<file path="src/rtl/spike_pkg.sv">
// Shared defaults and types for the spike event logger.
// The timestamp type is sized for the default configuration.
package spike_pkg;
    localparam int TS_WIDTH_DEF  = 16;
    localparam int DEPTH_DEF     = 8;
    localparam int CNT_WIDTH_DEF = 8;

    typedef logic [TS_WIDTH_DEF-1:0] ts_t;
endpackage

</file>
<file path="src/rtl/spike_event_logger_if.sv">
// Output stream of logged spike timestamps: valid/ready handshake plus head data.
interface spike_event_logger_if
    import spike_pkg::*;
#(
    parameter int TS_WIDTH = TS_WIDTH_DEF
);
    logic                out_valid;
    logic                out_ready;
    logic [TS_WIDTH-1:0] out_timestamp;

    modport master (output out_valid, output out_timestamp, input out_ready);
    modport slave  (input out_valid, input out_timestamp, output out_ready);
endinterface

</file>
<file path="src/rtl/spike_fifo.sv">
// Single-clock FIFO holding spike timestamps.
// A push into a full FIFO is accepted only when a pop frees the head slot on the same edge.
module spike_fifo #(
    parameter int WIDTH = 16,
    parameter int DEPTH = 8,
    localparam int AW   = $clog2(DEPTH)
) (
    input  logic             clk,
    input  logic             reset,
    input  logic             push,
    input  logic [WIDTH-1:0] push_data,
    input  logic             pop,
    output logic [WIDTH-1:0] pop_data,
    output logic             full,
    output logic             empty,
    output logic [AW:0]      count
);
    logic [WIDTH-1:0] mem [DEPTH];
    logic [AW-1:0]    wr_ptr, rd_ptr;
    logic             push_en, pop_en;

    assign full     = (count == (AW+1)'(DEPTH));
    assign empty    = (count == '0);
    assign pop_en   = pop && !empty;
    assign push_en  = push && (!full || pop_en);
    // Empty FIFO presents zero rather than stale storage
    assign pop_data = empty ? '0 : mem[rd_ptr];

    always_ff @(posedge clk) begin
        if (push_en) mem[wr_ptr] <= push_data;
    end

    // DEPTH is a power of two, so the pointers wrap naturally
    always_ff @(posedge clk or posedge reset) begin
        if (reset) begin
            wr_ptr <= '0;
            rd_ptr <= '0;
            count  <= '0;
        end else begin
            if (push_en) wr_ptr <= wr_ptr + 1'b1;
            if (pop_en)  rd_ptr <= rd_ptr + 1'b1;
            case ({push_en, pop_en})
                2'b10:   count <= count + 1'b1;
                2'b01:   count <= count - 1'b1;
                default: count <= count;
            endcase
        end
    end
endmodule

</file>
<file path="src/rtl/spike_event_logger.sv">
// Timestamps each spike_in cycle with a free-running counter and queues it for a consumer.
// Events arriving while the queue is full are counted in a saturating drop counter.
module spike_event_logger
    import spike_pkg::*;
#(
    parameter int TS_WIDTH  = TS_WIDTH_DEF,
    parameter int DEPTH     = DEPTH_DEF,
    parameter int CNT_WIDTH = CNT_WIDTH_DEF
) (
    input  logic                     clk,
    input  logic                     reset,
    input  logic                     spike_in,
    input  logic                     clear_overflow,
    spike_event_logger_if.master     out_bus,
    output logic [$clog2(DEPTH):0]   fifo_count,
    output logic                     overflow,
    output logic [CNT_WIDTH-1:0]     drop_count
);
    logic [TS_WIDTH-1:0] ts;
    logic                full, empty, drop;

    spike_fifo #(
        .WIDTH (TS_WIDTH),
        .DEPTH (DEPTH)
    ) u_fifo (
        .clk       (clk),
        .reset     (reset),
        .push      (spike_in),
        .push_data (ts),
        .pop       (out_bus.out_ready),
        .pop_data  (out_bus.out_timestamp),
        .full      (full),
        .empty     (empty),
        .count     (fifo_count)
    );

    assign out_bus.out_valid = !empty;
    assign drop = spike_in && full && !out_bus.out_ready;

    always_ff @(posedge clk or posedge reset) begin
        if (reset) ts <= '0;
        else       ts <= ts + 1'b1;
    end

    // A drop on the same edge as a clear restarts the count at one
    always_ff @(posedge clk or posedge reset) begin
        if (reset) begin
            overflow   <= 1'b0;
            drop_count <= '0;
        end else if (drop) begin
            overflow <= 1'b1;
            if (clear_overflow)     drop_count <= CNT_WIDTH'(1);
            else if (&drop_count)   drop_count <= drop_count;
            else                    drop_count <= drop_count + CNT_WIDTH'(1);
        end else if (clear_overflow) begin
            overflow   <= 1'b0;
            drop_count <= '0;
        end
    end
endmodule

</file>
<file path="src/flat_wrapper.sv">
// flat-port wrapper written by rule: the top's interface ports become plain ports
module spike_event_logger_flat import spike_pkg::*;
#(
    parameter int TS_WIDTH  = TS_WIDTH_DEF,
    parameter int DEPTH     = DEPTH_DEF,
    parameter int CNT_WIDTH = CNT_WIDTH_DEF
)
  (clk, reset, spike_in, clear_overflow, fifo_count, overflow, drop_count, out_bus_out_valid, out_bus_out_timestamp, out_bus_out_ready);
  spike_event_logger_if #(.TS_WIDTH(TS_WIDTH)) out_bus_i ();
  input  logic clk;
  input  logic reset;
  input  logic spike_in;
  input  logic clear_overflow;
  output logic [$clog2(DEPTH):0] fifo_count;
  output logic overflow;
  output logic [CNT_WIDTH-1:0] drop_count;
  output wire logic [$bits(out_bus_i.out_valid)-1:0] out_bus_out_valid;
  output wire logic [$bits(out_bus_i.out_timestamp)-1:0] out_bus_out_timestamp;
  input wire logic [$bits(out_bus_i.out_ready)-1:0] out_bus_out_ready;
  assign out_bus_out_valid = out_bus_i.out_valid;
  assign out_bus_out_timestamp = out_bus_i.out_timestamp;
  assign out_bus_i.out_ready = out_bus_out_ready;
  spike_event_logger #(.TS_WIDTH(TS_WIDTH), .DEPTH(DEPTH), .CNT_WIDTH(CNT_WIDTH)) u_core (.clk(clk), .reset(reset), .spike_in(spike_in), .clear_overflow(clear_overflow), .out_bus(out_bus_i), .fifo_count(fifo_count), .overflow(overflow), .drop_count(drop_count));
endmodule
</file>
<file path="config.mk">
export PLATFORM = ihp-sg13g2
export DESIGN_NAME = spike_event_logger_flat
export DESIGN_NICKNAME = d
export VERILOG_FILES = /design/src/rtl/spike_pkg.sv /design/src/rtl/spike_event_logger_if.sv /design/src/rtl/spike_fifo.sv /design/src/rtl/spike_event_logger.sv /design/src/flat_wrapper.sv
export SDC_FILE = /design/constraint.sdc
export NUM_CORES = 1
export LEC_CHECK = 0
export ABC_AREA = 0
export BUFFER_PORTS_ARGS = -buffer_cell sg13g2_buf_2
export CAP_MARGIN = 15
export CORE_UTILIZATION = 65
export DETAILED_ROUTE_END_ITERATION = 8
export GPL_ROUTABILITY_DRIVEN = 0
export PLACE_DENSITY_LB_ADDON = 0.2
export SETUP_SLACK_MARGIN = 0.5
export SYNTH_ARGS = -nofsm -noshare
export SYNTH_HDL_FRONTEND = slang
export SYNTH_HIERARCHICAL = 1
export SYNTH_SLANG_ARGS = --single-unit
</file>
<file path="constraint.sdc">
create_clock -name clk -period 2.7 [get_ports clk]
set_input_delay 0.135 -clock clk [delete_from_list [all_inputs] [get_ports clk]]
set_output_delay 0.135 -clock clk [all_outputs]
set_load 0.03 [all_outputs]
</file>
======== Yosys cells after proc, flatten, opt, wreduce, memory -nomap -nowiden ========
Memories as Yosys holds them, arrays and structs flattened.
Index checks and enable logic that the tools add are counted.
word-level totals
  latch bits .............................. 0
  flip-flop bits (word level) ............. 35
  RAM bits ................................ 128
  ROM bits ................................ 0
  memories ................................ 1
  word-level logic and storage cells ...... 40
memory list
  name               words  width  read ports  clocked after Yosys merged registers in  write ports  line              source
  u_core.u_fifo.mem  8      16     1           0                                        1            spike_fifo.sv:18  logic [WIDTH-1:0] mem [DEPTH];
cells by class
  shift operators ......................... 0
  equal/unequal tests ..................... 4
  multipliers ............................. 0
  $lt $le $gt $ge ......................... 0
  mux-type cells .......................... 10
  bitwise logic cells ..................... 0
  divide/modulo/power cells ............... 0
  add/sub/neg operators ................... 6
  reduce and logical (&&, ||, !) cells .... 13
operator list
  kind                   count
  $mux 8                 4
  $add 16x1->16 const B  1
  $mux 16                1
  $add 8x1->8 const B    1
  $pmux 4 s2             1
  $reduce_and 8->1       1
  $add 3x1->3 const B    2
  $add 4x1->4 const B    1
  $eq 4x4->1 const B     1
  $logic_and 1x1->1      4
  $logic_not 4->1        1
  $mux 1                 4
  $reduce_bool 2->1      2
  $sub 4x1->4 const B    1
  $logic_not 1->1        3
  $eq 2x1->1 const B     1
  $eq 2x2->1 const B     1
  $ne 2x2->1 const B     1
  $reduce_and 2->1       1
  $logic_or 1x1->1       1

======== Longest topological paths before layout ========
Gate-level depths: netlist (run 1).
  depth after elaboration ................. 7
  mapped depth ............................ 9
  mapped depth without buffers ............ 7

======== Cells and area by module ========
Netlist (run 1), hierarchy kept.
by module, submodules not included
  module              cells each  times used  area each (um^2)  sequential area each (um^2)
  spike_fifo          441         1           12130.4           6760.5
  spike_event_logger  105         1           2024.9            1224.7

======== Worst setup path before layout (run 1) ========
OpenSTA, ideal clock, no wires.
  kind .................................... flip-flop to flip-flop
  start ................................... register u_core.u_fifo.count[0]
  end ..................................... register u_core.drop_count[5]
  setup time .............................. 126 ps
  path buffers ............................ 2
  data arrival time ....................... 1284 ps
  data required time ...................... 2574 ps
  clock period less this slack ............ 1410 ps
  stages on the path, launching flop included .. 10
  setup slack ............................. 1290 ps
  cell sequence ........................... dfrbpq_1 -> buf_16 -> nand2b_2 -> or3_2 -> inv_1 -> nand3b_1 -> buf_1 -> nor3_1 -> and3_1 -> nor3_1
on the way
  cells in the longest elaborated chain, start to end .. 5
  elaborated cells on any way between the ends .. 6
ends and longest elaborated chain
  element                             line                      source
  from (decl)                         spike_fifo.sv:16          output logic [AW:0] count
  from (signal assigned)              spike_fifo.sv:43          2'b10: count <= count + 1'b1;
  from (signal assigned)              spike_fifo.sv:44          2'b01: count <= count - 1'b1;
  from (signal assigned)              spike_fifo.sv:45          default: count <= count;
  $eq 4x4->1 (*)                      spike_fifo.sv:22          assign full = (count == (AW+1)'(DEPTH));
  named net u_core.full               spike_event_logger.sv:20  logic full, empty, drop;
  $logic_and 1x1->1 (*) (2 in a row)  spike_event_logger.sv:38  assign drop = spike_in && full && !out_bus.out_ready;
  $reduce_bool 2->1 (no line)         n/a
  $reduce_and 2->1 (no line)          n/a
  to (signal assigned)                spike_event_logger.sv:53  else if (&drop_count) drop_count <= drop_count;
  to (signal assigned)                spike_event_logger.sv:54  else drop_count <= drop_count + CNT_WIDTH'(1);
  to (decl)                           spike_event_logger.sv:17  output logic [CNT_WIDTH-1:0] drop_count
Mark *: on every way through the listed nets, which the timed path passes. The rest lies on a longest branch.
A chain may end at the register's enable or synchronous reset.

======== Final worst setup path (run 1) ========
  start ................................... register u_core.u_fifo.count[2]
  end ..................................... output port out_bus_out_timestamp[15]
on the way
  cells in the longest elaborated chain, start to end .. 2
ends and longest elaborated chain
  element                 line                      source
  $logic_not 4->1         spike_fifo.sv:23          assign empty = (count == '0);
  named net u_core.empty  spike_event_logger.sv:20
  $mux 16                 spike_fifo.sv:27          assign pop_data = empty ? '0 : mem[rd_ptr];
  to (decl)               flat_wrapper.sv:18        output wire logic [$bits(out_bus_i.out_timestamp)-1:0] out_bus_out_timestamp;
The timed path passes the listed nets, and every way through them passes these cells.

==> flow_summary.json, run 1 <==
{
  "cts_setup_buffers": 0,
  "end_kind": "output port",
  "grt_start_max_net_pins": 17,
  "num_vias": 4703,
  "die_x_um": 183,
  "synth_ff_type": "dfrbpq_1",
  "layout.nets": 768,
  "power.leakage_nw": 420,
  "worstSetupPathType": "flop to output port",
  "period_share_pct": 76.2,
  "overflow": 0,
  "synth_warnings": 5,
  "slew_viol_final": 0,
  "final_util_pct": 78.0,
  "cts_max_level": 5,
  "fillers": 754,
  "ios": 35,
  "dp_hpwl_um": 16000,
  "finalCriticalPeriod_ps": 2060,
  "cts_inserted_buffers": 49,
  "rsz0062_at_grt": "no",
  "crit_family": "buffers and inverters",
  "wl_per_cell_um": 29.9,
  "cp.arrival_ps": 1920,
  "fmax_mhz": 486,
  "antenna_cells": 0,
  "synthTopCellsByArea": "dfrbpq_1 (56%), mux2_1 (15%), mux4_1 (8.6%)",
  "antenna_found_initial": 0,
  "clk_pin_slew_worst_paths_ps": 30,
  "track_usage_pct": 9.69,
  "fin_tns_setup_ps": 0,
  "drive_gt1_share_pct": 14.5,
  "synthDominantCellAreaShare_pct": 56.4,
  "worstPathRequired_ps": 2570,
  "slowest_delay_ps": 280,
  "yosysSeqAreaShare_pct": 56.4,
  "setup_viol": 0,
  "regArea_mm2": 0.00799,
  "place_ws_ps": 1010,
  "hold_path_class": "primary input to async pin",
  "syn_avg_cell_area_um2": 25.9,
  "die_h_um": 183,
  "dp_cells": 711,
  "start_util_pct": 67.1,
  "grt_pass1_wl_um": 36500,
  "ant_nets": 0,
  "drt-total-wl_um": 22900,
  "fin_ws_ps": 643,
  "vias_per_cell": 6.16,
  "cellPowerDensity_mw_per_mm2": 505,
  "drv_cap": 0,
  "numClockSinks": 163,
  "slowest_stage": "nor4_2",
  "instances_no_fill": 764,
  "violations": "max-fanout violations",
  "worstPathBufferInverterCount": 5,
  "whs_ps": 10.0,
  "ir_worst_vdd_v": 0.00602,
  "port_buffers": 34,
  "drc": 0,
  "fin_skew_ps": 9.21,
  "insertion_delay_ps": 370,
  "ys_ff_latch": 163,
  "yosysTopAreaCell": "dfrbpq_1",
  "outcome": "finished, violations left",
  "r2r_slack_ps": 980,
  "tapCellCount": 0,
  "synthCells": 546,
  "clockRootBuffer": "buf_8",
  "worst-path-max-fanout": 7,
  "synth.most_common_cell": "dfrbpq_1",
  "die_area_mm2": 0.0333,
  "drtIter0Drc": 271,
  "grt_pass1_vias": 5148,
  "yosysUniqueCellTypes": 37,
  "max_slew_margin_pct": 80.8,
  "syn2layout_area_growth_pct": 16.3,
  "worst_pin_slew_ps": 482,
  "design.core.area_mm2": 0.0211,
  "hold_viol": 0,
  "crit_top_cell": "buf_1",
  "rr_worst_depth": 7,
  "r2r_start": "u_core/u_fifo/count[3]$_DFFE_PP0P_",
  "worst_r2r_endpoint": "u_core/u_fifo/mem[1][14]$_DFFE_PP_",
  "syn_area_mm2": 0.0142,
  "crit_chain": "buf_1 -> nor4_2 -> nor2_2 -> buf_1 -> buf_1 -> a22oi_1 -> inv_1 -> buf_2",
  "rows": 38,
  "tritoncts": "built",
  "yosys-top-cells-count": "dfrbpq_1 (163), mux2_1 (119), mux4_1 (32)",
  "cts_buffer_depth": 3,
  "startpoint_type": "flop",
  "first_pass_iters": 4,
  "multi_input_area_mm2": 0.00511,
  "fanout_violations": 1
}
[power breakdown]
part	switching, mW	total (mW)	internal, mW
clock	0.788	2.55	1.76
sequential	0.190	4.01	3.82
combinational	0.750	1.76	1.01
total	1.73	8.31	6.59
[cells in the final DEF (no fill, tap or decap), types with 6 or more instances in the layout]
master / n
a21oi_1: 12
a22oi_1: 18
buf_1: 57
buf_16: 16
buf_2: 34
buf_8: 33
dfrbpq_1: 163
inv_1: 34
mux2_1: 119
mux2_2: 12
mux4_1: 32
nand2_1: 10
nand3_1: 6
nor2_1: 10
nor2b_1: 6
nor3_1: 8
nor4_2: 6
o21ai_1: 6
tiehi: 128
xnor2_1: 13
xor2_1: 7
[final cells by class]
class / count / area share (%)
timing repair buffer: 92 / 4.49
inverter: 31 / 1.03
tie: 128 / 5.64
clock inverter: 3 / 0.0992
multi-input combinational: 298 / 31.1
sequential: 163 / 48.5
clock buffer: 49 / 9.14
[layer usage]
layer	track usage, %	vias to the layer above	wire [um]
Metal5	0	-	0
Metal4	0.350	0	962
Metal3	14.9	121	9870
Metal2	24.7	2165	12000
Metal1	-	2417	-
[flip-flops by register name (all words and copies together), names as in the netlist]
name	count
u_core/u_fifo/wr_ptr	3
u_core/overflow	1
u_core/u_fifo/count	4
u_core/ts	16
u_core/u_fifo/rd_ptr	3
u_core/drop_count	8
u_core/u_fifo/mem	128
[cell families (layout without fill, tap and decap cells)]
family                 Yosys count  count (layout)  share of synthesized area (%)
AO/OA/AOI/OAI                   38              38                           2.73
XOR/XNOR                        20              20                           2.05
buffers and inverters           84             175                           7.41
flip-flops                     163             163                           56.4
multiplexers                   163             163                           25.6
other                            1             128                         0.0513
AND/OR/NAND/NOR                 77              77                           5.79
[worst max path at each step]
stage	cells past startpoint	startpoint	slack (ps)	endpoint
floorplan	9	u_core/u_fifo/count[0]$_DFFE_PP0P_	1290	u_core/drop_count[5]$_DFFE_PP0P_
global placement	6	u_core/u_fifo/count[3]$_DFFE_PP0P_	1060	u_core/u_fifo/mem[4][4]$_DFFE_PP_
detailed placement	6	u_core/u_fifo/count[3]$_DFFE_PP0P_	1010	u_core/u_fifo/mem[4][4]$_DFFE_PP_
CTS	8	u_core/u_fifo/count[2]$_DFFE_PP0P_	660	out_bus_out_timestamp[15]
global route	8	u_core/u_fifo/count[2]$_DFFE_PP0P_	520	out_bus_out_timestamp[15]
finish	8	u_core/u_fifo/count[2]$_DFFE_PP0P_	640	out_bus_out_timestamp[15]
[through the flow]
| step | power (mW) | area [um^2] |
|---|---|---|
| after floorplan | 5.54 | 15100 |
| final | 8.31 | 16500 |
| after global routing | 8.61 | 16500 |
| after CTS | 8.34 | 16500 |
| after global placement | 5.75 | 14900 |
| after detailed placement | 5.78 | 14900 |
[repair_timing]
item / 4_1_cts / 5_1_grt
gates resized for setup: 0 / 0
endpoints found under the hold margin: 3 / 0
hold buffers: 1 / 0
No activity file was read; power rests on OpenSTA's default activity.
==> run 2: changes to the inputs <==
--- a/config.mk
+++ b/config.mk
@@ -8,7 +8,7 @@
 export ABC_AREA = 0
 export BUFFER_PORTS_ARGS = -buffer_cell sg13g2_buf_2
 export CAP_MARGIN = 15
-export CORE_UTILIZATION = 65
+export CORE_UTILIZATION = 55
 export DETAILED_ROUTE_END_ITERATION = 8
 export GPL_ROUTABILITY_DRIVEN = 0
 export PLACE_DENSITY_LB_ADDON = 0.2
==> constraint.sdc (replaced) <==
create_clock -name clk -period 1.7 [get_ports clk]
set_input_delay 0.085 -clock clk [delete_from_list [all_inputs] [get_ports clk]]
set_output_delay 0.085 -clock clk [all_outputs]
set_load 0.03 [all_outputs]
==> run 2 against run 1 <==
Against the previous run: the flow still finishes with violations (max-fanout violations); critical path depth is the same; non-clock buffer count is 47 higher; global-route usage is 1.4 points lower; cell area increased by 8.5%; clock power increased by 59%; hold slack better by 22 ps; total power is 70% higher; sequential power rose by 59%; core utilization shrank 7.6 points; cell count rose by 6.3%; largest cell class unchanged; largest power group unchanged.
==> flow_summary.json, run 2 (synthesis gave the netlist of run 1 again) <==
{
  "outcome": "finished, violations left",
  "violations": "max-fanout violations",
  "drtIter0Drc": 201,
  "rsz0062_at_grt": "yes",
  "slew_viol_final": 0,
  "worstPathRequired_ps": 1620,
  "final_cell_mix": "dfrbpq_1 (157), tiehi (128), mux2_1 (119)",
  "cp.arrival_ps": 1310,
  "numClockSinks": 163,
  "end_kind": "output port",
  "grt_pass1_wl_um": 36600,
  "setup_viol": 0,
  "vias_per_cell": 5.86,
  "tapCellCount": 0,
  "worst_r2r_endpoint": "u_core/drop_count[2]$_DFFE_PP0P_",
  "hp-start": "out_bus_out_ready",
  "rows": 42,
  "start_util_pct": 55.8,
  "worst_pin_slew_ps": 591,
  "antenna_found_initial": 0,
  "num_vias": 4755,
  "grt_start_max_net_pins": 17,
  "max_slew_margin_pct": 76.4,
  "dpl-instance-area_mm2": 0.0150,
  "final_common_cell": "dfrbpq_1",
  "wl_per_cell_um": 28.9,
  "cts_buffer_depth": 3,
  "r2r_slack_ps": 430,
  "p_total_mw": 14.1,
  "layout.nets": 815,
  "hold_viol": 0,
  "tritoncts": "built",
  "fanout_violations": 1,
  "design.core.area_mm2": 0.0254,
  "hold_path_class": "primary input to flop",
  "drv_cap": 0,
  "fmax_mhz": 717,
  "worst-path-max-fanout": 5,
  "antenna_cells": 0,
  "cellPowerDensity_mw_per_mm2": 791,
  "ir_worst_vdd_v": 0.0121,
  "largest_reg_flops": 128,
  "track_usage_pct": 8.32,
  "period_share_pct": 82.0,
  "hold_depth": 3,
  "cts_max_level": 5,
  "top_register": "u_core/u_fifo/mem",
  "worstSetupPathType": "flop to output port",
  "drc": 0,
  "cts_inserted_buffers": 49,
  "ant_nets": 0,
  "syn2layout_area_growth_pct": 26.1,
  "fin_tns_setup_ps": 0,
  "first_pass_iters": 4,
  "overflow": 0,
  "insertion_delay_ps": 370,
  "power.leakage_nw": 635,
  "grt_pass1_vias": 5140,
  "dp_hpwl_um": 15900,
  "finalCriticalPeriod_ps": 1390,
  "clk_pin_slew_worst_paths_ps": 30,
  "ios": 35,
  "fin_skew_ps": 5.96,
  "die_h_um": 195,
  "top_regs": "u_core/u_fifo/mem: 128 flops, u_core/ts: 16 flops, u_core/drop_count: 8 flops",
  "drt-total-wl_um": 23500,
  "rr_worst_depth": 5,
  "port_buffers": 34,
  "clockRootBuffer": "buf_8",
  "die_area_mm2": 0.0382,
  "drive_gt1_share_pct": 23.5,
  "holdPathEnd": "u_core/u_fifo/rd_ptr[0]$_DFFE_PP0P_",
  "startpoint_type": "flop",
  "die_x_um": 195,
  "r2r_start": "u_core/drop_count[4]$_DFFE_PP0P_",
  "design_area_mm2": 0.0179
}
## run 2: routing by layer
layer   vias to the layer above  share of wire [%]  wire length (um)  track usage [%]
Metal4                        0                2.0               459           0.0464
Metal3                       67                 42              9910             12.9
Metal5                        -                  0                 0                0
Metal2                     2184                 56             13100             21.3
Metal1                     2504                  -                 -                -
## run 2: area by class of cell
cell class                      instances  area (um^2)
Clock buffer                           50         1510
Clock inverter                          3         16.3
Fill cell                            1008         7520
Inverter                               31          178
Multi-Input combinational cell        298         5180
Sequential cell                       163         8000
Tie cell                              128          929
Timing Repair Buffer                  139         2040
## run 2: power breakdown
group | switching [mW] | internal [mW]
Sequential | 0.284 | 6.08
Combinational | 1.37 | 2.32
Clock | 1.26 | 2.80
## run 2: worst max-delay path by stage
| stage | startpoint | end | slack (ps) | cells after the start |
|---|---|---|---|---|
| floorplan | u_core/u_fifo/count[0]$_DFFE_PP0P_ | u_core/drop_count[5]$_DFFE_PP0P_ | 440 | 9 |
| global placement | u_core/u_fifo/count[0]$_DFFE_PP0P_ | u_core/u_fifo/mem[3][9]$_DFFE_PP_ | 300 | 6 |
| detailed placement | u_core/u_fifo/count[0]$_DFFE_PP0P_ | u_core/u_fifo/mem[3][12]$_DFFE_PP_ | 250 | 6 |
| CTS | u_core/u_fifo/count[0]$_DFFE_PP0P_ | out_bus_out_timestamp[5] | 280 | 8 |
| global route | u_core/u_fifo/count[0]$_DFFE_PP0P_ | out_bus_out_timestamp[5] | 200 | 8 |
| finish | u_core/u_fifo/count[0]$_DFFE_PP0P_ | out_bus_out_timestamp[15] | 310 | 8 |
## run 2: critical path, cell delays in order, from the launching register on
cell,delay [ps]
dfrbpq_2,190
nor4_2,140
buf_2,130
nor2_2,60
buf_8,90
buf_8,80
a22oi_1,110
inv_1,60
buf_4,90
## run 2: timing repair
item                       4_1_cts  5_1_grt
setup buffers                   25       15
cloned                           0        0
setup endpoints to repair      156      144
gates resized for setup         88       57
hold endpoints to repair         6        0
pin swaps                       17       21
hold buffers                     3        0
## run 2: per-stage QoR
step	utilization [%]	worst slack (ps)	hold slack, ps	instances
after floorplan	-	439	226	673
after global placement	59.1	305	233	716
after detailed placement	59.1	247	245	716
after CTS	68.2	284	19.8	797
after global routing	70.4	202	27.5	812
final	70.4	306	31.7	812
==> run 3: changes to the inputs <==
--- a/config.mk
+++ b/config.mk
@@ -8,7 +8,7 @@
 export ABC_AREA = 0
 export BUFFER_PORTS_ARGS = -buffer_cell sg13g2_buf_2
 export CAP_MARGIN = 15
-export CORE_UTILIZATION = 55
+export CORE_UTILIZATION = 60
 export DETAILED_ROUTE_END_ITERATION = 8
 export GPL_ROUTABILITY_DRIVEN = 0
 export PLACE_DENSITY_LB_ADDON = 0.2
==> constraint.sdc (replaced) <==
create_clock -name clk -period 1.45 [get_ports clk]
set_input_delay 0.0725 -clock clk [delete_from_list [all_inputs] [get_ports clk]]
set_output_delay 0.0725 -clock clk [all_outputs]
set_load 0.03 [all_outputs]
==> run 3 against run 2 <==
Against the previous run: cell area rose by 4.2%; sequential share of layout area is 1.7 points lower; routed wire length increased by 10%; clock skew grew 6.3 ps; global-route usage up 1.4 points; the flow still finishes with violations (max-fanout violations); hold slack improved by 87 ps; first-iteration DRC count up 55%; largest cell class unchanged; count of clock-buffer cells in the layout grew 1; combinational power grew 24%.
==> flow_summary.json, run 3 (synthesis gave the netlist of run 1 again) <==
{
  "cts_buffer_depth": 3,
  "design.core.area_mm2": 0.0232,
  "metal3WireLength_um": 10800,
  "internal_power_mw": 13.3,
  "setup_viol": 0,
  "fanout_violations": 1,
  "track_usage_pct": 9.68,
  "slowest_stage": "nor3_2",
  "power.leakage_nw": 479,
  "fin_skew_ps": 12.2,
  "rows": 40,
  "cp.arrival_ps": 1700,
  "antenna_cells": 0,
  "drt-total-wl_um": 25900,
  "worst-path-max-fanout": 5,
  "die_h_um": 189,
  "end_kind": "flop",
  "worstSetupPathType": "flop to flop",
  "ios": 35,
  "p_clk_share_pct": 28.5,
  "num_vias": 5222,
  "finalCriticalPeriod_ps": 1450,
  "antenna_found_initial": 0,
  "multi_input_area_mm2": 0.00523,
  "slowest_delay_ps": 200,
  "tritoncts": "built",
  "combPwrFrac_pct": 27.3,
  "cts_max_level": 5,
  "top_register": "u_core/u_fifo/mem",
  "max_slew_margin_pct": 79.5,
  "drtIter0Drc": 311,
  "final_common_cell": "dfrbpq_1",
  "regArea_mm2": 0.00801,
  "hold_path_class": "primary input to flop",
  "drc": 0,
  "swShare_pct": 20.9,
  "final_cell_mix": "dfrbpq_1 (151), tiehi (128), mux2_1 (119)",
  "rsz0062_at_grt": "yes",
  "hold_viol": 0,
  "grt_pass1_wl_um": 39400,
  "grt_pass1_vias": 5624,
  "syn2layout_area_growth_pct": 31.4,
  "worst_pin_slew_ps": 514,
  "violations": "max-fanout violations",
  "vias_per_cell": 6.04,
  "overflow": 0,
  "ant_nets": 0,
  "port_buffers": 34,
  "die_x_um": 189,
  "fillers": 728,
  "ir_worst_vdd_v": 0.0105,
  "metal4WireLength_um": 777,
  "wl_metal2_um": 14300,
  "largest_reg_flops": 128,
  "wl_per_cell_um": 30.0,
  "die_area_mm2": 0.0356,
  "clockRootBuffer": "buf_8",
  "layout.nets": 866,
  "fin_tns_setup_ps": 0,
  "fmax_mhz": 691,
  "p_switching_mw": 3.51,
  "drive_gt1_share_pct": 28.0,
  "cts_inserted_buffers": 49,
  "slew_viol_final": 0,
  "top_regs": "u_core/u_fifo/mem: 128 flops, u_core/ts: 16 flops, u_core/drop_count: 8 flops",
  "worstPathRequired_ps": 1700,
  "final_util_pct": 80.3,
  "crit_chain": "buf_8 -> buf_8 -> buf_16 -> or3_2 -> inv_2 -> nand3b_1 -> buf_2 -> nor3_2 -> and3_1 -> nor3_2",
  "p_seq_share_pct": 44.2,
  "startpoint_type": "flop",
  "period_share_pct": 99.8,
  "clk_pin_slew_worst_paths_ps": 30,
  "numClockSinks": 163,
  "grt_start_max_net_pins": 17,
  "start_util_pct": 61.1,
  "cellPowerDensity_mw_per_mm2": 905,
  "drv_cap": 0,
  "insertion_delay_ps": 380,
  "dp_hpwl_um": 15700,
  "tapCellCount": 0,
  "outcome": "finished, violations left",
  "first_pass_iters": 5
}
run 3: timing repair:
action	4_1_cts	5_1_grt
cloned	0	0
setup endpoints to repair	174	172
hold endpoints to repair	8	0
gates resized for setup	146	22
setup buffers	58	17
pin swaps	24	23
hold buffers	3	0
run 3: routing by layer:
layer	GRT usage (%)	vias to the layer above	part of all wire, %
Metal2	25.3	2464	55
Metal3	14.5	134	42
Metal1	-	2620	-
Metal5	0	-	0.093
Metal4	0.226	4	3.0
run 3: final timing paths:
check | start | endpoint | slack, ps | cells after the start
worst max-delay path | u_core/u_fifo/count[1]$_DFFE_PP0P_ | u_core/drop_count[5]$_DFFE_PP0P_ | 3 | 10
worst min-delay path | spike_in | u_core/u_fifo/wr_ptr[1]$_DFFE_PP0P_ | 120 | 5
worst max register to register | u_core/u_fifo/count[1]$_DFFE_PP0P_ | u_core/drop_count[5]$_DFFE_PP0P_ | 3 | 10
worst min register to register | u_core/ts[7]$_DFF_PP0_ | u_core/ts[7]$_DFF_PP0_ | 290 | 1
max in group asynchronous | reset | u_core/ts[15]$_DFF_PP0_ | 590 | 5
min in group asynchronous | reset | u_core/u_fifo/count[0]$_DFFE_PP0P_ | 380 | 3
run 3: metrics by stage:
stage / power, mW / instance area, um^2 / std cells / worst slack [ps] / hold WS (ps)
after floorplan: 10.4 / 15300 / 673 / 189 / 214
after global placement: 10.9 / 15300 / 732 / -373 / 224
after detailed placement: 11.0 / 15300 / 732 / -385 / 238
after CTS: 16.7 / 18300 / 847 / -0.654 / 44.9
after global routing: 17.4 / 18600 / 864 / -70.5 / 130
final: 16.8 / 18600 / 864 / 2.78 / 119
run 3: power by group through the flow:
stage | Sequential (mW) | Clock [mW] | Combinational [mW]
floorplan | 7.40 | 0 | 3.04
global placement | 7.47 | 0 | 3.46
detailed placement | 7.49 | 0 | 3.50
CTS | 7.46 | 4.79 | 4.45
global route | 7.51 | 5.01 | 4.84
finish | 7.44 | 4.79 | 4.59
run 3: area by class of cell:
type                       instances  share of cell area (%)
tie                              128                    4.99
timing repair buffer             190                    14.6
sequential                       163                    43.0
clock inverter                     3                  0.0878
inverter                          31                    1.02
clock buffer                      51                    8.17
multi-input combinational        298                    28.1
run 3: worst max-delay path: cells and delay by family (launching register included):
family | cells | cell delay (ps)
buffers and inverters | 5 | 400
DFF | 1 | 190
and+or+nand+nor | 5 | 720
